===== src/rtl/neocore_pkg.sv =====
// Shared fetch-stage types and constants for the neocore front end.
package neocore_pkg;

  typedef enum logic [1:0] {
    BOOT  = 2'd0,
    RUN   = 2'd1,
    FLUSH = 2'd2
  } fetch_state_e;

  localparam int FETCH_WORD_BYTES = 4;

  function automatic logic [31:0] next_fetch_pc(input logic [31:0] pc);
    return pc + 32'(FETCH_WORD_BYTES);
  endfunction

endpackage


===== src/rtl/fetch_fifo.sv =====
// Small circular FIFO with a combinational head; used for pending addresses and fetched words.
module fetch_fifo #(
  parameter int WIDTH = 32,
  parameter int DEPTH = 2
) (
  input  logic                         clk,
  input  logic                         rst,
  input  logic                         clear,
  input  logic                         push,
  input  logic [WIDTH-1:0]             push_data,
  input  logic                         pop,
  output logic [WIDTH-1:0]             head,
  output logic [$clog2(DEPTH+1)-1:0]   count
);

  localparam int PW = $clog2(DEPTH);
  localparam int CW = $clog2(DEPTH + 1);

  logic [WIDTH-1:0] mem_reg [DEPTH];
  logic [PW-1:0]    wr_ptr_reg;
  logic [PW-1:0]    rd_ptr_reg;
  logic [CW-1:0]    count_reg;
  logic             do_push;
  logic             do_pop;

  // Clear wins over everything; popping an empty FIFO is a no-op.
  assign do_push = push && !clear;
  assign do_pop  = pop && !clear && (count_reg != '0);

  function automatic logic [PW-1:0] bump(input logic [PW-1:0] p);
    return (p == PW'(DEPTH - 1)) ? '0 : p + PW'(1);
  endfunction

  genvar gi;
  generate
    for (gi = 0; gi < DEPTH; gi++) begin : g_entry
      always_ff @(posedge clk or negedge rst) begin
        if (!rst) begin
          mem_reg[gi] <= '0;
        end else if (do_push && (wr_ptr_reg == PW'(gi))) begin
          mem_reg[gi] <= push_data;
        end
      end
    end
  endgenerate

  always_ff @(posedge clk or negedge rst) begin
    if (!rst) begin
      wr_ptr_reg <= '0;
      rd_ptr_reg <= '0;
      count_reg  <= '0;
    end else if (clear) begin
      wr_ptr_reg <= '0;
      rd_ptr_reg <= '0;
      count_reg  <= '0;
    end else begin
      if (do_push) wr_ptr_reg <= bump(wr_ptr_reg);
      if (do_pop)  rd_ptr_reg <= bump(rd_ptr_reg);
      case ({do_push, do_pop})
        2'b10:   count_reg <= count_reg + CW'(1);
        2'b01:   count_reg <= count_reg - CW'(1);
        default: count_reg <= count_reg;
      endcase
    end
  end

  assign head  = mem_reg[rd_ptr_reg];
  assign count = count_reg;

endmodule


===== src/rtl/fetch_redirect_unit.sv =====
// Instruction fetch with credit-limited requests and redirect/discard handling.
// Optional redirect statistics counter enabled by FETCH_REDIRECT_STATS_EN.
module fetch_redirect_unit
  import neocore_pkg::*;
#(
  parameter logic [31:0] RESET_PC = 32'h0000_0000,
  parameter int          DEPTH    = 2
) (
  input  logic        clk,
  input  logic        rst,
  input  logic        redirect_valid,
  input  logic [31:0] redirect_pc,
  output logic        imem_req_valid,
  input  logic        imem_req_ready,
  output logic [31:0] imem_req_addr,
  input  logic        imem_rsp_valid,
  input  logic [31:0] imem_rsp_data,
  output logic        fetch_valid,
  input  logic        fetch_ready,
  output logic [31:0] fetch_pc,
  output logic [31:0] fetch_data
`ifdef FETCH_REDIRECT_STATS_EN
  ,
  output logic [15:0] redirect_count
`endif
);

  localparam int CW = $clog2(DEPTH + 1);

  fetch_state_e  state_reg, state_next;
  logic [31:0]   pc_reg, pc_next;
  logic [CW-1:0] discard_reg, discard_next;
  logic [CW-1:0] inflight, inflight_next;
  logic [CW-1:0] bufcnt;
  logic [CW:0]   credit_used;
  logic [31:0]   pend_addr;
  logic [63:0]   out_head;
  logic          req_fire;
  logic          rsp_fire;
  logic          rsp_keep;
  logic          out_pop;

  // Every accepted request reserves a slot in the output FIFO until it is consumed.
  assign credit_used    = {1'b0, inflight} + {1'b0, bufcnt};
  assign imem_req_valid = (state_reg != BOOT) && !redirect_valid
                          && (credit_used < (CW+1)'(DEPTH));
  assign imem_req_addr  = pc_reg;
  assign req_fire       = imem_req_valid && imem_req_ready;
  assign rsp_fire       = imem_rsp_valid && (inflight != '0);
  assign rsp_keep       = rsp_fire && (discard_reg == '0) && !redirect_valid;

  assign fetch_valid = (bufcnt != '0) && !redirect_valid;
  assign fetch_pc    = (bufcnt != '0) ? out_head[63:32] : 32'h0;
  assign fetch_data  = (bufcnt != '0) ? out_head[31:0]  : 32'h0;
  assign out_pop     = fetch_valid && fetch_ready;

  always_comb begin
    inflight_next = inflight;
    if (req_fire && !rsp_fire) begin
      inflight_next = inflight + CW'(1);
    end else if (!req_fire && rsp_fire) begin
      inflight_next = inflight - CW'(1);
    end

    // A redirect re-arms the discard count from scratch rather than adding to it.
    discard_next = discard_reg;
    if (redirect_valid) begin
      discard_next = inflight_next;
    end else if (rsp_fire && (discard_reg != '0)) begin
      discard_next = discard_reg - CW'(1);
    end

    pc_next = pc_reg;
    if (redirect_valid) begin
      pc_next = redirect_pc;
    end else if (req_fire) begin
      pc_next = next_fetch_pc(pc_reg);
    end

    state_next = state_reg;
    case (state_reg)
      BOOT:        state_next = RUN;
      RUN, FLUSH:  state_next = (discard_next != '0) ? FLUSH : RUN;
      default:     state_next = BOOT;
    endcase
  end

  always_ff @(posedge clk or negedge rst) begin
    if (!rst) begin
      state_reg   <= BOOT;
      pc_reg      <= RESET_PC;
      discard_reg <= '0;
    end else begin
      state_reg   <= state_next;
      pc_reg      <= pc_next;
      discard_reg <= discard_next;
    end
  end

  fetch_fifo #(.WIDTH(32), .DEPTH(DEPTH)) u_pend_fifo (
    .clk       (clk),
    .rst       (rst),
    .clear     (1'b0),
    .push      (req_fire),
    .push_data (pc_reg),
    .pop       (rsp_fire),
    .head      (pend_addr),
    .count     (inflight)
  );

  fetch_fifo #(.WIDTH(64), .DEPTH(DEPTH)) u_out_fifo (
    .clk       (clk),
    .rst       (rst),
    .clear     (redirect_valid),
    .push      (rsp_keep),
    .push_data ({pend_addr, imem_rsp_data}),
    .pop       (out_pop),
    .head      (out_head),
    .count     (bufcnt)
  );

`ifdef FETCH_REDIRECT_STATS_EN
  logic [15:0] redirect_count_reg;

  always_ff @(posedge clk or negedge rst) begin
    if (!rst) begin
      redirect_count_reg <= '0;
    end else if (redirect_valid && (redirect_count_reg != 16'hFFFF)) begin
      redirect_count_reg <= redirect_count_reg + 16'd1;
    end
  end

  assign redirect_count = redirect_count_reg;
`endif

  // Memory must never answer a request that was not made.
  rsp_without_request: assert property (
    @(posedge clk) disable iff (!rst) !(imem_rsp_valid && (inflight == '0))
  );

endmodule


===== config.mk =====
export PLATFORM = ihp-sg13g2
export DESIGN_NAME = fetch_redirect_unit
export DESIGN_NICKNAME = d
export VERILOG_FILES = /design/src/rtl/neocore_pkg.sv /design/src/rtl/fetch_fifo.sv /design/src/rtl/fetch_redirect_unit.sv
export SDC_FILE = /design/constraint.sdc
export NUM_CORES = 1
export LEC_CHECK = 0
export BUFFER_PORTS_ARGS = -buffer_cell sg13g2_buf_2
export CORE_UTILIZATION = 45
export DETAILED_ROUTE_END_ITERATION = 7
export HOLD_SLACK_MARGIN = 0.02
export PLACE_DENSITY = 0.74
export SLEW_MARGIN = 40
export SYNTH_ARGS = -nofsm -noshare
export SYNTH_HDL_FRONTEND = slang
export SYNTH_SLANG_ARGS = --single-unit

===== constraint.sdc =====
create_clock -name clk -period 1.8 [get_ports clk]
set_input_delay 0.27 -clock clk [delete_from_list [all_inputs] [get_ports clk]]
set_output_delay 0.27 -clock clk [all_outputs]
set_load 0.01 [all_outputs]

==> results of run 1 <==
-- layout by cell type, fill, tap and decap left out, types with 11 or more instances in the layout --
cell type    n
a21oi_1    141
a22oi_1     16
buf_1      131
buf_16      32
buf_2      195
buf_8       11
dfrbpq_1   236
inv_1       13
mux2_1     124
nand2_1    130
nand2b_1    71
nand3_1     26
nand4_1     14
nor2_1      54
nor2b_1     44
o21ai_1     69
-- metrics by stage --
stage,power (mW),utilization (%)
after floorplan,13.3,-
after global placement,14.4,50.4
after detailed placement,14.5,50.4
after CTS,19.0,54.2
after global routing,19.8,54.2
final,18.9,54.2
-- layer usage --
layer / vias up / wire length, um / GRT usage, %
Metal4: 0 / 692 / 0
Metal2: 3751 / 19100 / 18.8
Metal1: 4466 / - / -
Metal5: - / 0 / 0
Metal3: 134 / 18700 / 14.2
-- cell families after synthesis --
| kind of cell | count (synthesis) |
|---|---|
| multiplexers | 126 |
| AO/OA/AOI/OAI | 236 |
| buffers and inverters | 111 |
| flip-flops | 236 |
| XOR/XNOR | 8 |
| AND/OR/NAND/NOR | 377 |
-- where the power goes --
part           internal, mW  switching, mW
registers              10.0          0.832
clock network          2.95           1.49
logic                  1.86           1.79
-- layout make-up --
cell class,count,share of cell area (%)
clock buffers,41,6.94
clock inverters,1,0.0454
inverters,13,0.295
multi-input cells,747,32.6
flip-flops and latches,236,48.2
repair buffers,334,11.9
-- tightest hold or removal path: cells and delay by family --
family | cells | cell delay [ps]
buffers and inverters | 2 | 90
AOI/OAI and AO/OA | 1 | 50
-- final timing paths --
kind | end | depth (start not counted) | from
worst max-delay path | fetch_data[4] | 5 | u_out_fifo.count[0]
max in group asynchronous | u_out_fifo.mem_reg[76] | 4 | rst
min in group asynchronous | u_out_fifo.mem_reg[32] | 1 | rst
worst max register to register | imem_req_addr[25] | 6 | imem_req_addr[4]
worst min-delay path | imem_req_addr[17] | 3 | redirect_pc[17]
worst min register to register | u_out_fifo.mem_reg[40] | 2 | u_out_fifo.mem_reg[40]
==> impl_metrics.py, run 1 <==
metrics = {
    "layout": {
        "stdcell_area_sq_mm": 0.0240,
        "finalNonFillerCells": 1372,
        "fillers": 2327,
        "drive_gt1_share_pct": 18.4,
        "nets": 1441,
        "layout.area.seq_sq_mm": 0.0116,
        "antennaDiodeCount": 0,
        "largest_reg_flops": 128,
        "syn2layout_area_growth_pct": 17.5,
        "multi_input_area_sq_mm": 0.00782,
    },
    "synthesis": {
        "ys_seq_area_share_pct": 56.6,
        "ys_seq_elements": 236,
        "syn-num-nets": 1164,
        "yosys_most_used_dff": "dfrbpq_1",
        "synth_xor_xnor_area_share_pct": 0.569,
        "netlist_area_sq_mm": 0.0204,
        "synth_mux_area_share_pct": 11.2,
        "synthCells": 1094,
        "synthMostInstantiatedCell": "dfrbpq_1",
        "synth_area_leaders": "dfrbpq_1 57%, mux2_1 11%, a21oi_1 6.3%, nand2_1 4.7%, nand2b_1 3.2%",
        "synth_comb_area_leader": "simple AND/OR/NAND/NOR gates",
        "synth-simple-area-share_pct": 15.7,
        "synthDistinctLibCells": 32,
        "synth_area_leader_cell": "dfrbpq_1",
        "synth_compound_area_share_pct": 10.8,
        "synth_commonest_cells": "236 x dfrbpq_1, 141 x a21oi_1, 131 x nand2_1",
        "synthDominantCellAreaShare_pct": 56.6,
        "syn_area_per_cell_sq_um": 18.7,
        "ys_warn_count": 1,
    },
    "critical_path": {
        "cp-end-kind": "output pin",
        "cp_top_family": "buffers and inverters",
        "required_ps": 1530,
        "crit_type": "flip-flop to output pin",
        "slowest_stage": "buf_1",
        "path_cells": "nor2_2, buf_1, buf_1, a21oi_1, buf_2",
        "ff2ff_setup_slack_ps": 200,
        "crit_buf_inv": 3,
        "cpPeakStageDelay_ps": 250,
        "cp.arrival_ps": 1340,
        "critPathMaxFanout": 8,
        "startpoint_type": "flip-flop",
        "crit_top_cell": "buf_1",
    },
    "power": {
        "ir_drop_v": 0.00991,
        "leakagePower_nw": 1440,
        "p_per_area_mw_per_mm2": 790,
    },
    "route": {
        "drt-initial-drc-count": 361,
        "drt-pass1-iter-count": 5,
        "drtAntennaViolNets": 0,
        "vias": 8351,
        "totalWireLength_um": 38500,
        "drc": 0,
        "drt-wirelength-per-cell_um": 28.0,
        "vias_per_cell": 6.09,
    },
    "placed_design": {
        "io_buffers": 167,
        "finalWeightedCongestion": 0.524,
        "dp.cells": 1330,
        "dpl.hpwl_um": 30300,
        "dpl_worst_slack_ps": 74.0,
        "post_dp_cell_area_sq_mm": 0.0223,
    },
    "sta": {
        "fmax_mhz": 622,
        "whs_ps": 158,
        "period_share_pct": 89.3,
        "slew-limit-headroom_pct": 86.4,
        "min_period_ps": 1610,
        "clock_skew_ps": 6.59,
        "hold_violations": 0,
        "slew_viol_final": 0,
        "worst_slew_pin_slew_ps": 341,
        "setup_ws_ps": 192,
        "setup_tns_ps": 0,
        "drv_fanout": 0,
        "rsz0062_at_grt": "no",
        "setup_viol": 0,
    },
    "grt": {
        "track_usage_pct": 8.17,
        "grt_pass1_vias": 8846,
        "overflow": 0,
        "grt_pass1_wl_um": 59600,
        "grt_max_degree": 9,
        "antenna_found_initial": 0,
    },
    "clock_network": {
        "path_clk_slew_ps": 20,
        "cts_tree": "done",
        "cts_setup_buffers": 0,
        "clk_latency_ps": 290,
        "cts_max_level": 3,
        "cts_root_buf": "buf_8",
        "cts_sinks": 236,
        "cts_buffer_depth": 3,
        "post_cts_resized": 0,
        "cts_hold_buf": 0,
        "cts_buffers": 39,
    },
    "floorplanning": {
        "coreArea_sq_mm": 0.0442,
        "rows": 55,
        "die_w_um": 248,
        "die_h_um": 248,
        "io_pins": 168,
        "dieArea_sq_mm": 0.0615,
        "nWellTaps": 0,
        "start_util_pct": 46.2,
    },
    "outcome": {
        "outcome": "complete, no violations",
    },
    "flow_run": {
        "cap_violations": 0,
    },
    "min_path": {
        "hold_path_class": "primary input to flip-flop",
    },
}
(Power assumes the default switching activity.)
==> run 2, diff against run 1 <==
--- a/config.mk
+++ b/config.mk
@@ -8,6 +8,7 @@
 export BUFFER_PORTS_ARGS = -buffer_cell sg13g2_buf_2
 export CORE_UTILIZATION = 45
 export DETAILED_ROUTE_END_ITERATION = 7
+export GPL_TIMING_DRIVEN = 0
 export HOLD_SLACK_MARGIN = 0.02
 export PLACE_DENSITY = 0.74
 export SLEW_MARGIN = 40
==> impl_metrics.py, run 2 (same netlist as run 1, synthesis figures left out) <==
metrics = {
    "outcome": {
        "outcome": "complete, no violations",
    },
    "floorplanning": {
        "dieArea_sq_mm": 0.0615,
        "start_util_pct": 46.2,
        "die_w_um": 248,
        "coreArea_sq_mm": 0.0442,
        "io_pins": 168,
        "rows": 55,
        "nWellTaps": 0,
        "die_h_um": 248,
    },
    "sta": {
        "rsz0062_at_grt": "no",
        "slew_viol_final": 0,
        "drv_fanout": 0,
        "clock_skew_ps": 6.78,
        "period_share_pct": 95.0,
        "slew-limit-headroom_pct": 85.5,
        "worst_slew_pin_slew_ps": 365,
        "hold_violations": 0,
        "setup_tns_ps": 0,
        "setup_viol": 0,
        "whs_ps": 169,
        "fmax_mhz": 585,
        "min_period_ps": 1710,
    },
    "layout": {
        "drive_gt1_share_pct": 20.4,
        "final_cell_mix": "236 x dfrbpq_1, 214 x buf_2, 141 x a21oi_1",
        "stdcell_area_sq_mm": 0.0245,
        "layout_commonest_cell": "dfrbpq_1",
        "nets": 1482,
        "antennaDiodeCount": 0,
        "syn2layout_area_growth_pct": 20.1,
        "largest_reg_flops": 128,
    },
    "route": {
        "drt-wirelength-per-cell_um": 32.1,
        "totalWireLength_um": 45400,
        "vias_per_cell": 6.38,
        "drt-initial-drc-count": 507,
        "drt-pass1-iter-count": 4,
        "vias": 9020,
        "drc": 0,
        "drtAntennaViolNets": 0,
    },
    "critical_path": {
        "crit_type": "flip-flop to flip-flop",
        "required_ps": 1980,
        "cp.arrival_ps": 1890,
        "cp-end-kind": "flip-flop",
        "critPathMaxFanout": 8,
        "startpoint_type": "flip-flop",
    },
    "placed_design": {
        "dpl.hpwl_um": 35200,
        "post_dp_cell_area_sq_mm": 0.0227,
        "finalWeightedCongestion": 0.519,
        "io_buffers": 166,
    },
    "power": {
        "leakagePower_nw": 1410,
        "p_per_area_mw_per_mm2": 788,
        "p_switching_mw": 4.36,
        "p_clk_share_pct": 23.2,
        "ir_drop_v": 0.0160,
        "seqPwrFrac_pct": 55.5,
        "combPwrFrac_pct": 21.3,
        "p_int_mw": 15.0,
        "p_sw_share_pct": 22.5,
        "finalPower_mw": 19.3,
    },
    "grt": {
        "grt_pass1_wl_um": 68000,
        "track_usage_pct": 9.58,
        "antenna_found_initial": 0,
        "grt_pass1_vias": 9530,
        "overflow": 0,
        "grt_max_degree": 9,
    },
    "clock_network": {
        "cts_root_buf": "buf_8",
        "cts_buffer_depth": 3,
        "cts_sinks": 236,
        "path_clk_slew_ps": 30,
        "cts_buffers": 39,
        "cts_tree": "done",
        "clk_latency_ps": 290,
        "cts_max_level": 3,
    },
    "flow_run": {
        "cap_violations": 0,
    },
    "min_path": {
        "hold_path_class": "primary input to flip-flop",
    },
}
[run 2: cell count changes in the layout (fill, tap and decap cells not counted), sizes merged]
cell	previous run	this run
buf	375	416
[run 2: worst paths after layout]
path                                   startpoint                      to  slack [ps]  cells after the start
max in group asynchronous                     rst  u_out_fifo.mem_reg[74]         370                      6
hold / removal                    redirect_pc[14]       imem_req_addr[14]         170                      3
hold reg to reg            u_out_fifo.mem_reg[46]  u_out_fifo.mem_reg[46]         280                      2
setup / recovery                 imem_req_addr[2]       imem_req_addr[28]          90                     10
setup reg to reg                 imem_req_addr[2]       imem_req_addr[28]          90                     10
min in group asynchronous                     rst  u_out_fifo.mem_reg[79]         500                      3
[run 2: cell type report]
type | count | area, sq um
clock buffers | 41 | 1660
flip-flops and latches | 236 | 11600
repair buffers | 278 | 2400
plain buffers | 97 | 973
inverters | 13 | 70.8
multi-input cells | 747 | 7840
fillers | 2299 | 19700
clock inverters | 1 | 10.9
[run 2: power by group through the flow]
| stage | registers [mW] | clock network, mW | logic, mW |
|---|---|---|---|
| 4_1_cts | 10.7 | 4.50 | 4.11 |
| 5_1_grt | 10.9 | 4.71 | 4.55 |
| 2_1_floorplan | 10.6 | 0 | 2.69 |
| 6_report | 10.7 | 4.48 | 4.12 |
| 3_3_place_gp | 10.8 | 0 | 3.75 |
| 3_5_place_dp | 10.8 | 0 | 4.03 |
[run 2: timing repair]
item	CTS	global route
gates resized for setup	13	25
setup buffers	1	0
pin swaps	0	3
hold buffers	0	0
setup endpoints to repair	102	111
[run 2: critical path, stage by stage (launching register included)]
cell and delay [ps]:
dfrbpq_1 200, buf_8 90, buf_1 150, nand4_1 170, buf_8 130, nor4_2 190
buf_1 170, and2_1 110, buf_4 100, nand4_1 140, mux2_1 160
[run 2: metrics by stage]
step                setup WS [ps]  util [%]  std cells
floorplan                     393         -       1094
detailed placement           -375      51.4       1371
CTS                         -2.08      55.3       1414
global placement            -1630      49.6       1260
global route                 1.90      55.5       1413
finish                       89.9      55.5       1413
[run 2: routing by layer]
layer	wire length, um	GRT usage (%)	vias up
Metal2	22500	22.8	4252
Metal4	1570	0.240	0
Metal1	-	-	4553
Metal5	0	0	-
Metal3	21300	16.0	215
